File: config.mk
export PLATFORM = ihp-sg13g2
export DESIGN_NAME = regfile_read_stage_flat
export DESIGN_NICKNAME = d
export VERILOG_FILES = /design/src/rtl/regfile_read_stage_if.sv /design/src/rtl/regfile_read_stage.sv /design/src/flat_wrapper.sv
export SDC_FILE = /design/constraint.sdc
export NUM_CORES = 2
export LEC_CHECK = 0
export BUFFER_PORTS_ARGS = -buffer_cell sg13g2_buf_2
export CAP_MARGIN = 0
export CORE_UTILIZATION = 50
export CTS_BUF_LIST = sg13g2_buf_16
export DETAILED_ROUTE_END_ITERATION = 8
export PLACE_DENSITY = 0.71
export SLEW_MARGIN = 20
export SYNTH_ARGS = -nofsm -noshare
export SYNTH_HDL_FRONTEND = slang
export SYNTH_SLANG_ARGS = --single-unit
File: constraint.sdc
create_clock -name clk -period 1.4 [get_ports clk]
set_input_delay 0.07 -clock clk [delete_from_list [all_inputs] [get_ports clk]]
set_output_delay 0.07 -clock clk [all_outputs]
set_load 0.005 [all_outputs]
File: src/rtl/regfile_read_stage_if.sv
// Decode-side, writeback and execute-side signals of the register-file read stage.
// The master drives the writeback port, the decode request and the execute handshake.
interface regfile_read_stage_if #(
  parameter int unsigned DATA_W = 32,
  parameter int unsigned NUM_W  = 5
);
  logic              wb_en;
  logic [NUM_W-1:0]  write_num;
  logic [DATA_W-1:0] write_data;

  logic              id_valid;
  logic              id_ready;
  logic [NUM_W-1:0]  rs_num;
  logic [NUM_W-1:0]  rt_num;

  logic              flush;
  logic              ex_ready;
  logic              ex_valid;
  logic [NUM_W-1:0]  ex_rs_num;
  logic [NUM_W-1:0]  ex_rt_num;
  logic [DATA_W-1:0] ex_rs_data;
  logic [DATA_W-1:0] ex_rt_data;

  modport master (
    output wb_en, write_num, write_data,
    output id_valid, rs_num, rt_num,
    output flush, ex_ready,
    input  id_ready, ex_valid, ex_rs_num, ex_rt_num, ex_rs_data, ex_rt_data
  );

  modport slave (
    input  wb_en, write_num, write_data,
    input  id_valid, rs_num, rt_num,
    input  flush, ex_ready,
    output id_ready, ex_valid, ex_rs_num, ex_rt_num, ex_rs_data, ex_rt_data
  );
endinterface

File: src/rtl/regfile_read_stage.sv
// Architectural register file with write-to-read bypass, feeding a registered
// decode-to-execute slot with stall, flush and late-writeback refresh.
module regfile_read_stage #(
  parameter int unsigned DATA_W = 32,
  parameter int unsigned NUM_W  = 5
) (
  input  logic                clk,
  input  logic                rst_n,
  regfile_read_stage_if.slave bus
);
  localparam int unsigned NumRegs = 2 ** NUM_W;

  logic [DATA_W-1:0] regs_q [NumRegs];

  logic              wb_live;
  logic [DATA_W-1:0] rs_data;
  logic [DATA_W-1:0] rt_data;

  logic              ex_valid_q,   ex_valid_d;
  logic [NUM_W-1:0]  ex_rs_num_q,  ex_rs_num_d;
  logic [NUM_W-1:0]  ex_rt_num_q,  ex_rt_num_d;
  logic [DATA_W-1:0] ex_rs_data_q, ex_rs_data_d;
  logic [DATA_W-1:0] ex_rt_data_q, ex_rt_data_d;

  logic id_ready;
  logic capture;

  // Writes to register 0 are architecturally void: never stored, never bypassed.
  assign wb_live = bus.wb_en && (bus.write_num != '0);

  always_ff @(posedge clk or negedge rst_n) begin
    if (!rst_n) begin
      for (int unsigned i = 0; i < NumRegs; i++) begin
        regs_q[i] <= '0;
      end
    end else if (wb_live) begin
      regs_q[bus.write_num] <= bus.write_data;
    end
  end

  always_comb begin
    rs_data = (bus.rs_num == '0) ? '0 : regs_q[bus.rs_num];
    if (wb_live && (bus.write_num == bus.rs_num)) begin
      rs_data = bus.write_data;
    end
  end

  always_comb begin
    rt_data = (bus.rt_num == '0) ? '0 : regs_q[bus.rt_num];
    if (wb_live && (bus.write_num == bus.rt_num)) begin
      rt_data = bus.write_data;
    end
  end

  assign id_ready = !ex_valid_q || bus.ex_ready;
  assign capture  = bus.id_valid && id_ready;

  always_comb begin
    ex_valid_d   = ex_valid_q;
    ex_rs_num_d  = ex_rs_num_q;
    ex_rt_num_d  = ex_rt_num_q;
    ex_rs_data_d = ex_rs_data_q;
    ex_rt_data_d = ex_rt_data_q;
    if (bus.flush) begin
      ex_valid_d = 1'b0;
    end else if (capture) begin
      ex_valid_d   = 1'b1;
      ex_rs_num_d  = bus.rs_num;
      ex_rt_num_d  = bus.rt_num;
      ex_rs_data_d = rs_data;
      ex_rt_data_d = rt_data;
    end else if (ex_valid_q) begin
      if (bus.ex_ready) begin
        ex_valid_d = 1'b0;
      end
      // Keep held operands coherent with writebacks landing after capture.
      if (wb_live && (bus.write_num == ex_rs_num_q)) begin
        ex_rs_data_d = bus.write_data;
      end
      if (wb_live && (bus.write_num == ex_rt_num_q)) begin
        ex_rt_data_d = bus.write_data;
      end
    end
  end

  always_ff @(posedge clk or negedge rst_n) begin
    if (!rst_n) begin
      ex_valid_q   <= 1'b0;
      ex_rs_num_q  <= '0;
      ex_rt_num_q  <= '0;
      ex_rs_data_q <= '0;
      ex_rt_data_q <= '0;
    end else begin
      ex_valid_q   <= ex_valid_d;
      ex_rs_num_q  <= ex_rs_num_d;
      ex_rt_num_q  <= ex_rt_num_d;
      ex_rs_data_q <= ex_rs_data_d;
      ex_rt_data_q <= ex_rt_data_d;
    end
  end

  assign bus.id_ready   = id_ready;
  assign bus.ex_valid   = ex_valid_q;
  assign bus.ex_rs_num  = ex_rs_num_q;
  assign bus.ex_rt_num  = ex_rt_num_q;
  assign bus.ex_rs_data = ex_rs_data_q;
  assign bus.ex_rt_data = ex_rt_data_q;

endmodule

File: src/flat_wrapper.sv
// flat-port wrapper written by rule: the top's interface ports become plain ports
module regfile_read_stage_flat 
#(
  parameter int unsigned DATA_W = 32,
  parameter int unsigned NUM_W  = 5
)
  (clk, rst_n, bus_wb_en, bus_write_num, bus_write_data, bus_id_valid, bus_rs_num, bus_rt_num, bus_flush, bus_ex_ready, bus_id_ready, bus_ex_valid, bus_ex_rs_num, bus_ex_rt_num, bus_ex_rs_data, bus_ex_rt_data);
  regfile_read_stage_if #(.DATA_W(DATA_W), .NUM_W(NUM_W)) bus_i ();
  input  logic clk;
  input  logic rst_n;
  input wire logic [$bits(bus_i.wb_en)-1:0] bus_wb_en;
  input wire logic [$bits(bus_i.write_num)-1:0] bus_write_num;
  input wire logic [$bits(bus_i.write_data)-1:0] bus_write_data;
  input wire logic [$bits(bus_i.id_valid)-1:0] bus_id_valid;
  input wire logic [$bits(bus_i.rs_num)-1:0] bus_rs_num;
  input wire logic [$bits(bus_i.rt_num)-1:0] bus_rt_num;
  input wire logic [$bits(bus_i.flush)-1:0] bus_flush;
  input wire logic [$bits(bus_i.ex_ready)-1:0] bus_ex_ready;
  output wire logic [$bits(bus_i.id_ready)-1:0] bus_id_ready;
  output wire logic [$bits(bus_i.ex_valid)-1:0] bus_ex_valid;
  output wire logic [$bits(bus_i.ex_rs_num)-1:0] bus_ex_rs_num;
  output wire logic [$bits(bus_i.ex_rt_num)-1:0] bus_ex_rt_num;
  output wire logic [$bits(bus_i.ex_rs_data)-1:0] bus_ex_rs_data;
  output wire logic [$bits(bus_i.ex_rt_data)-1:0] bus_ex_rt_data;
  assign bus_i.wb_en = bus_wb_en;
  assign bus_i.write_num = bus_write_num;
  assign bus_i.write_data = bus_write_data;
  assign bus_i.id_valid = bus_id_valid;
  assign bus_i.rs_num = bus_rs_num;
  assign bus_i.rt_num = bus_rt_num;
  assign bus_i.flush = bus_flush;
  assign bus_i.ex_ready = bus_ex_ready;
  assign bus_id_ready = bus_i.id_ready;
  assign bus_ex_valid = bus_i.ex_valid;
  assign bus_ex_rs_num = bus_i.ex_rs_num;
  assign bus_ex_rt_num = bus_i.ex_rt_num;
  assign bus_ex_rs_data = bus_i.ex_rs_data;
  assign bus_ex_rt_data = bus_i.ex_rt_data;
  regfile_read_stage #(.DATA_W(DATA_W), .NUM_W(NUM_W)) u_core (.clk(clk), .rst_n(rst_n), .bus(bus_i));
endmodule
File: ihp-sg13g2_excerpts/config.mk
# From ihp-sg13g2/config.mk (excerpt)
# The design's config.mk overrides what is set with ?=.
export DONT_USE_CELLS += \
sg13g2_lgcp_1 \
sg13g2_sighold \
sg13g2_slgcp_1 \
sg13g2_dfrbp_2
export CORE_MARGIN ?= 17.5
export PLACE_DENSITY ?= 0.65
export MIN_ROUTING_LAYER    ?= Metal2
export MAX_ROUTING_LAYER    ?= Metal5
File: ihp-sg13g2_excerpts/tech.lef
# From ihp-sg13g2/lef/sg13g2_tech.lef (excerpt)
LAYER Metal1
  TYPE ROUTING ;
  DIRECTION HORIZONTAL ;
  PITCH 0.42 ;
  WIDTH 0.16 ;
END Metal1
LAYER Metal2
  TYPE ROUTING ;
  DIRECTION VERTICAL ;
  PITCH 0.48 ;
  WIDTH 0.20 ;
END Metal2
LAYER Metal3
  TYPE ROUTING ;
  DIRECTION HORIZONTAL ;
  PITCH 0.42 ;
  WIDTH 0.20 ;
END Metal3
LAYER Metal4
  TYPE ROUTING ;
  DIRECTION VERTICAL ;
  PITCH 0.48 ;
  WIDTH 0.20 ;
END Metal4
LAYER Metal5
  TYPE ROUTING ;
  DIRECTION HORIZONTAL ;
  PITCH 0.42 ;
  WIDTH 0.20 ;
END Metal5
# From ihp-sg13g2/lef/sg13g2_stdcell.lef (excerpt)
SITE CoreSite
  CLASS CORE ;
  SIZE 0.48 BY 3.78 ;
END CoreSite
File: ihp-sg13g2_excerpts/setRC.tcl
# From ihp-sg13g2/setRC.tcl (excerpt)
# kohm/um and pF/um, for estimates until the routed wires are extracted.
set_layer_rc -layer Metal2 -resistance 2.53519E-03 -capacitance 1.69121E-04
set_layer_rc -layer Metal3 -resistance 1.54329E-03 -capacitance 1.82832E-04
set_layer_rc -layer Metal4 -resistance 6.31424E-04 -capacitance 1.66454E-04
set_layer_rc -layer Metal5 -resistance 6.84051E-04 -capacitance 8.57431E-05
set_wire_rc -signal -resistance 2.07259E-03 -capacitance 1.73072E-04
set_wire_rc -clock -resistance 2.48603E-03 -capacitance 1.44812E-04
File: ihp-sg13g2_excerpts/cells.lib
/* Parts of the Liberty data used for synthesis and timing (excerpt, values as in the source). It
   holds, for a selection of cell families, the type with the most total area after synthesis. It
   also covers part of the worst setup path after synthesis. Some of that path's arcs have their
   delay table, with only the index points near the path's slews and loads. Of an arc's conditions,
   only those that set its delay on the path are kept. Other cells, attributes and tables are
   omitted. */
/* ihp-sg13g2/lib/sg13g2_stdcell_typ_1p20V_25C.lib */
library (sg13g2_stdcell_typ_1p20V_25C) {
  delay_model : table_lookup;
  capacitive_load_unit (1,pf);
  leakage_power_unit : "1pW";
  time_unit : "1ns";
  voltage_unit : "1V";
  input_threshold_pct_fall : 50;
  input_threshold_pct_rise : 50;
  nom_temperature : 25;
  nom_voltage : 1.2;
  output_threshold_pct_fall : 50;
  output_threshold_pct_rise : 50;
  slew_lower_threshold_pct_fall : 20;
  slew_lower_threshold_pct_rise : 20;
  slew_upper_threshold_pct_fall : 80;
  slew_upper_threshold_pct_rise : 80;
  operating_conditions (sg13g2_stdcell_typ_1p20V_25C) {
    process : 1;
    temperature : 25;
    voltage : 1.2;
  }
  lu_table_template (TIMING_DELAY_7x7ds1) {
    variable_1 : input_net_transition;
    variable_2 : total_output_net_capacitance;
  }
  cell (sg13g2_a22oi_1) {
    area : 10.8486;
    pin (Y) {
      direction : "output";
      function : "!((A1*A2)+(B1*B2))";
      timing () {
        related_pin : "B1";
        timing_sense : negative_unate;
        timing_type : combinational;
        when : "(A1 * !A2)";
        cell_rise (TIMING_DELAY_7x7ds1) {
          index_1 ("0.0186, 0.0966, 0.174");
          index_2 ("0.001, 0.0234");
          values ( \
            "0.0570122, 0.189285", \
            "0.0875936, 0.225227", \
            "0.108453, 0.259634" \
          );
        }
      }
    }
    pin (A1) {
      direction : "input";
      capacitance : 0.00310361;
    }
    pin (A2) {
      direction : "input";
      capacitance : 0.00309569;
    }
    pin (B1) {
      direction : "input";
      capacitance : 0.00303787;
    }
    pin (B2) {
      direction : "input";
      capacitance : 0.00301539;
    }
  }
  cell (sg13g2_buf_4) {
    area : 14.5152;
    cell_leakage_power : 337.354;
    pin (X) {
      direction : "output";
      function : "A";
    }
    pin (A) {
      direction : "input";
      capacitance : 0.00370215;
    }
  }
  cell (sg13g2_buf_8) {
    area : 23.5872;
    pin (X) {
      direction : "output";
      function : "A";
      timing () {
        related_pin : "A";
        timing_sense : positive_unate;
        timing_type : combinational;
        cell_rise (TIMING_DELAY_7x7ds1) {
          index_1 ("0.0186, 0.0966, 0.174");
          index_2 ("0.001, 0.1872");
          values ( \
            "0.0558704, 0.128711", \
            "0.0936785, 0.167695", \
            "0.118276, 0.194256" \
          );
        }
      }
    }
    pin (A) {
      direction : "input";
      capacitance : 0.00856578;
    }
  }
  cell (sg13g2_dfrbpq_1) {
    area : 48.9888;
    cell_leakage_power : 510.516;
    pin (Q) {
      direction : "output";
      function : "IQ";
    }
    pin (CLK) {
      direction : "input";
      capacitance : 0.00276968;
    }
    pin (D) {
      direction : "input";
      capacitance : 0.00141962;
    }
    pin (RESET_B) {
      direction : "input";
      capacitance : 0.00508666;
    }
    ff (IQ,IQN) {
      clear : "RESET_B'";
      clocked_on : "CLK";
      next_state : "D";
    }
  }
  cell (sg13g2_mux2_1) {
    area : 18.144;
    cell_leakage_power : 246.339;
    pin (X) {
      direction : "output";
      function : "(!S*A0)+(S*A1)";
    }
    pin (A0) {
      direction : "input";
      capacitance : 0.00278055;
    }
    pin (A1) {
      direction : "input";
      capacitance : 0.00288461;
    }
    pin (S) {
      direction : "input";
      capacitance : 0.00505031;
    }
  }
  cell (sg13g2_mux4_1) {
    area : 38.1024;
    pin (X) {
      direction : "output";
      function : "(A0*(!S0*!S1))+(A1*(S0*!S1))+(A2*(!S0*S1))+(A3*(S0*S1))";
      timing () {
        related_pin : "A3";
        timing_sense : positive_unate;
        timing_type : combinational;
        cell_fall (TIMING_DELAY_7x7ds1) {
          index_1 ("0.0186, 0.0966");
          index_2 ("0.001, 0.0234");
          values ( \
            "0.171646, 0.252591", \
            "0.202228, 0.283032" \
          );
        }
      }
      timing () {
        related_pin : "S0";
        timing_sense : negative_unate;
        timing_type : combinational;
        when : "(A2 * !A3 * S1)";
        cell_fall (TIMING_DELAY_7x7ds1) {
          index_1 ("0.0966, 0.174");
          index_2 ("0.001, 0.0234");
          values ( \
            "0.234428, 0.315231", \
            "0.259685, 0.3404" \
          );
        }
      }
    }
    pin (A0) {
      direction : "input";
      capacitance : 0.0027824;
    }
    pin (A1) {
      direction : "input";
      capacitance : 0.00275974;
    }
    pin (A2) {
      direction : "input";
      capacitance : 0.00278105;
    }
    pin (A3) {
      direction : "input";
      capacitance : 0.00284281;
    }
    pin (S0) {
      direction : "input";
      capacitance : 0.00824878;
    }
    pin (S1) {
      direction : "input";
      capacitance : 0.00501805;
    }
  }
  cell (sg13g2_nand3_1) {
    area : 9.072;
    pin (Y) {
      direction : "output";
      function : "!(A*B*C)";
      timing () {
        related_pin : "A";
        timing_sense : negative_unate;
        timing_type : combinational;
        cell_fall (TIMING_DELAY_7x7ds1) {
          index_1 ("0.0186, 0.0966");
          index_2 ("0.001, 0.0234, 0.039");
          values ( \
            "0.0439296, 0.180243, 0.273306", \
            "0.0694206, 0.217081, 0.310674" \
          );
        }
      }
    }
    pin (A) {
      direction : "input";
      capacitance : 0.00287977;
    }
    pin (B) {
      direction : "input";
      capacitance : 0.00300949;
    }
    pin (C) {
      direction : "input";
      capacitance : 0.00297917;
    }
  }
  cell (sg13g2_o21ai_1) {
    area : 9.072;
    cell_leakage_power : 126.64;
    pin (Y) {
      direction : "output";
      function : "!((A1+A2)*B1)";
    }
    pin (A1) {
      direction : "input";
      capacitance : 0.00337155;
    }
    pin (A2) {
      direction : "input";
      capacitance : 0.0033406;
    }
    pin (B1) {
      direction : "input";
      capacitance : 0.00320963;
    }
  }
}
Cells and area after synthesis, for the excerpt's cell types:

Instances and area
* dfrbpq_1: number 1067, area of all instances 52271.0 um^2
* mux2_1: number 1145, area of all instances 20774.9 um^2
* mux4_1: number 451, area of all instances 17184.2 um^2
* buf_4: number 148, area of all instances 2148.2 um^2
* buf_8: number 72, area of all instances 1698.3 um^2
* o21ai_1: number 163, area of all instances 1478.7 um^2
* a22oi_1: number 87, area of all instances 943.8 um^2
* nand3_1: number 95, area of all instances 861.8 um^2
* other types (28): number 953, area of all instances 8734.5 um^2
* all cells: number 4181, area of all instances 106095.6 um^2

Worst setup path after synthesis, arc by arc:

No wires, ideal clock.

* path kind: input port to flip-flop
* input arrival: 0.0700 ns

Arcs
* buf_4: arc A -> X, transitions rise -> rise, input transition 0.0000 ns, output load 0.0443 pF, arc delay 0.0962 ns, arrival at the output 0.1662 ns
* buf_8: arc A -> X, transitions rise -> rise, input transition 0.0597 ns, output load 0.0684 pF, arc delay 0.1024 ns, arrival at the output 0.2686 ns
* buf_8: arc A -> X, transitions rise -> rise, input transition 0.0484 ns, output load 0.0490 pF, arc delay 0.0892 ns, arrival at the output 0.3578 ns
* buf_4: arc A -> X, transitions rise -> rise, input transition 0.0388 ns, output load 0.0983 pF, arc delay 0.1609 ns, arrival at the output 0.5187 ns
* mux4_1: arc S0 -> X, transitions rise -> fall, input transition 0.1118 ns, output load 0.0028 pF, arc delay 0.2459 ns, arrival at the output 0.7646 ns
* mux4_1: arc A3 -> X, transitions fall -> fall, input transition 0.0384 ns, output load 0.0029 pF, arc delay 0.1863 ns, arrival at the output 0.9508 ns
* a22oi_1: arc B1 -> Y, transitions fall -> rise, input transition 0.0409 ns, output load 0.0029 pF, arc delay 0.0772 ns, arrival at the output 1.0280 ns
* nand3_1: arc A -> Y, transitions rise -> fall, input transition 0.0679 ns, output load 0.0014 pF, arc delay 0.0628 ns, arrival at the output 1.0908 ns

* arrival time: 1.0908 ns
* required time: 1.2728 ns
* slack: 0.1820 ns

==> impl_metrics.py <==
metrics = {
    "cts": {
        "clkTransAtPathRegs_ps": 20,
        "clk_latency_ps": 420,
        "root_buffer": "buf_16",
        "htree_levels": 5,
        "cts_buffers": 183,
        "clkSinkCount": 1067,
        "clk_path_buf_depth": 4,
        "cts_tree": "built",
    },
    "timing": {
        "finalWorstSetupSlack_ps": -63.5,
        "min_period_over_period": 1.05,
        "slew_headroom": 0.810,
        "slew_viol_final": 0,
        "rsz0062_at_grt": "yes",
        "drv_fanout": 1,
        "fmaxAchievable_mhz": 683,
        "min_period_ps": 1460,
        "clock_skew_ps": 14.3,
        "setup-violations-final": 16,
        "hold_violations": 0,
        "worst_pin_slew_ps": 478,
    },
    "synth": {
        "synth.distinct_cells": 36,
        "synth_area_leader_cell": "dfrbpq_1",
        "ys_seq_area_frac": 0.493,
        "synth_comb_area_leader": "multiplexers",
        "synth_area_leaders": "dfrbpq_1 (49%), mux2_1 (20%), mux4_1 (16%)",
        "synth-seq-cells": 1067,
        "yosys_warnings": 1,
        "netlist_area_um2": 106000,
        "synthXorXnorAreaFrac": 0.00260,
        "synth-compound-area-share": 0.0368,
        "synth_cells": 4181,
        "ys.flop_type": "dfrbpq_1",
        "muxShareOfSynthArea": 0.358,
        "synth-simple-area-share": 0.0457,
        "synth_most_common_cell": "mux2_1",
        "synth_nets": 4234,
        "synthTopCellsByCount": "mux2_1 (1145), dfrbpq_1 (1067), mux4_1 (451), o21ai_1 (163), buf_1 (149)",
        "avgSynthCellArea_um2": 25.4,
        "synth_top_area_share": 0.493,
    },
    "pwr": {
        "p_sw_frac": 0.189,
        "p_switching_mw": 17.9,
        "power.density_nw_per_um2": 739,
        "leakagePower_nw": 6450,
        "p_comb_frac": 0.135,
        "vdd_drop_max_mv": 17.4,
        "intPower_mw": 76.6,
        "p_clk_frac": 0.313,
        "p_seq_frac": 0.552,
    },
    "flow_run": {
        "drv_cap": 0,
    },
    "placed_design": {
        "dpl_worst_slack_ps": -216,
        "dp_cells": 5001,
        "gp_congestion": 0.519,
        "port_buffers": 128,
        "hpwl_um": 206000,
    },
    "drt": {
        "num_vias": 41450,
        "via_per_inst": 7.91,
        "route.detailed.drc": 0,
        "dr.first_iter.drc_count": 3187,
        "drt.antenna.violating_nets": 0,
        "drt_pass1_iterations": 5,
        "wl_um": 273000,
        "wl_per_cell_um": 52.1,
    },
    "floorplan": {
        "fp.coreArea_um2": 211000,
        "boundaryPins": 129,
        "start_util": 0.504,
        "die-area_um2": 246000,
        "die_h_um": 496,
        "rows": 121,
        "dieWidth_um": 496,
        "n_tap_cell": 0,
    },
    "worst_setup_path": {
        "r2r_slack_ps": -60,
        "reg2reg_depth": 9,
        "cp-start-kind": "flop",
        "endpoint_kind": "flop",
        "crit_arrival_ps": 1750,
        "critical_path.endpoint": "u_core.bus.ex_rt_data[28]",
        "r2r-end": "u_core.bus.ex_rt_data[28]",
        "crit_path_start": "u_core.bus.ex_rt_num[1]",
        "cp_max_fo": 7,
        "path_class": "flop to flop",
        "crit_required_ps": 1690,
        "r2r_start": "u_core.bus.ex_rt_num[1]",
    },
    "global_routing": {
        "antenna_found_initial": 0,
        "gr-total-overflow": 0,
        "grt_max_degree": 17,
        "grt_pass1_wl_um": 384000,
        "grt_pass1_vias": 42569,
        "grt_use_total": 0.140,
    },
    "worst_hold_path": {
        "hold_path.class": "primary input to async pin",
    },
    "finish": {
        "drive_above_1_share": 0.200,
        "final_util": 0.608,
        "instances_no_fill": 5240,
        "syn2layout_area_growth_pct": 20.6,
        "nets": 5288,
        "num_antenna_cells": 0,
    },
    "status": {
        "status": "finished with violations",
        "violations": "max-fanout violations, negative setup slack",
    },
}
[flip-flops by register name, summed over array words and instances (netlist names)]
signal,count
u_core.bus.ex_rs_data,32
u_core.bus.ex_rs_num,5
u_core.bus.ex_rt_data,32
u_core.bus.ex_rt_num,5
u_core.bus.ex_valid,1
u_core.regs_q,992
[placed cells by master, fill, tap and decap left out, types with 3 or more instances in the layout]
cell type | netlist | layout
xor2_1 | 17 | 17
a21oi_1 | 32 | 32
dlygate4sd3_1 | 0 | 40
nand4_1 | 21 | 21
nand2_1 | 144 | 143
mux2_1 | 1145 | 1145
or3_1 | 3 | 3
nand2b_1 | 76 | 75
nor2_2 | 3 | 8
nor3_1 | 54 | 43
buf_8 | 72 | 291
dfrbpq_1 | 1067 | 1062
a221oi_1 | 70 | 70
o21ai_1 | 163 | 163
nand3_1 | 95 | 95
and2_1 | 12 | 12
a22oi_1 | 87 | 87
buf_4 | 148 | 118
or2_1 | 20 | 20
mux4_1 | 451 | 451
dfrbpq_2 | 0 | 5
nor2_1 | 56 | 51
nor3_2 | 2 | 13
buf_2 | 137 | 337
buf_16 | 7 | 268
buf_1 | 149 | 518
inv_1 | 64 | 64
nor2b_1 | 40 | 40
a21oi_2 | 3 | 3
nor4_1 | 19 | 19
a21o_1 | 10 | 10
nand3b_1 | 5 | 5
[layout make-up]
class	instances	area (um2)
inverters	64	348
fillers	9375	82600
flip-flops and latches	1067	52300
repair buffers	1382	19600
multi-input cells	2537	47100
clock buffers	190	8620
[critical path: stages (launching register included)]
cell and delay (ps):
dfrbpq_2 190, xor2_1 120, nor3_2 150, nand4_1 180, buf_2 140, a21oi_2 120, buf_8 130, buf_1 90
mux2_1 160, o21ai_1 50
[metal layers]
metal / vias up / wire [um] / track usage / part of all wire
Metal1: 19222 / - / - / -
Metal2: 20705 / 131000 / 0.319 / 0.48
Metal3: 1505 / 130000 / 0.241 / 0.47
Metal4: 18 / 12100 / 0.00562 / 0.044
Metal5: - / 301 / 0.000249 / 0.0011
[power groups by stage]
stage	combinational, mW	clock (mW)	sequential (mW)
after floorplan	8.71	0	51.1
after global placement	12.1	0	52.2
after detailed placement	12.3	0	52.3
after CTS	12.6	29.4	52.1
after global routing	13.5	30.5	52.6
final	12.7	29.6	52.2
[cells by family (layout without fill, tap and decap cells)]
kind of cell / count (synthesis) / count (layout)
compound gates: 365 / 365
xor+xnor: 19 / 19
buf+inv: 577 / 1636
flops: 1067 / 1067
mux: 1596 / 1596
simple gates: 557 / 557
[worst min path at each step]
| stage | from | to | depth (start not counted) |
|---|---|---|---|
| final | rst_n | u_core.bus.ex_rt_data[18] | 2 |
| after global placement | bus_id_valid | u_core.bus.ex_valid | 3 |
| after CTS | bus_flush | u_core.bus.ex_rt_num[2] | 4 |
| after detailed placement | bus_id_valid | u_core.bus.ex_valid | 3 |
| after floorplan | rst_n | u_core.bus.ex_rs_data[0] | 0 |
| after global routing | rst_n | u_core.bus.ex_rt_data[18] | 2 |
[through the flow]
stage	power (mW)	setup TNS [ps]	instance area, um2	hold WS [ps]
after floorplan	59.8	0	106000	167
after global placement	64.3	-15660	118000	252
after detailed placement	64.7	-19310	118000	263
after CTS	94.1	-252	128000	38.8
after global routing	96.6	-1960	128000	27.7
final	94.5	-528	128000	88.9
[timing repair]
action	CTS	global route
gates resized for setup	6	28
pin swaps	3	12
endpoints found under the hold margin	444	0
setup endpoints to repair	57	62
setup buffers	4	5
hold buffers	40	0
(Power assumes the default switching activity.)
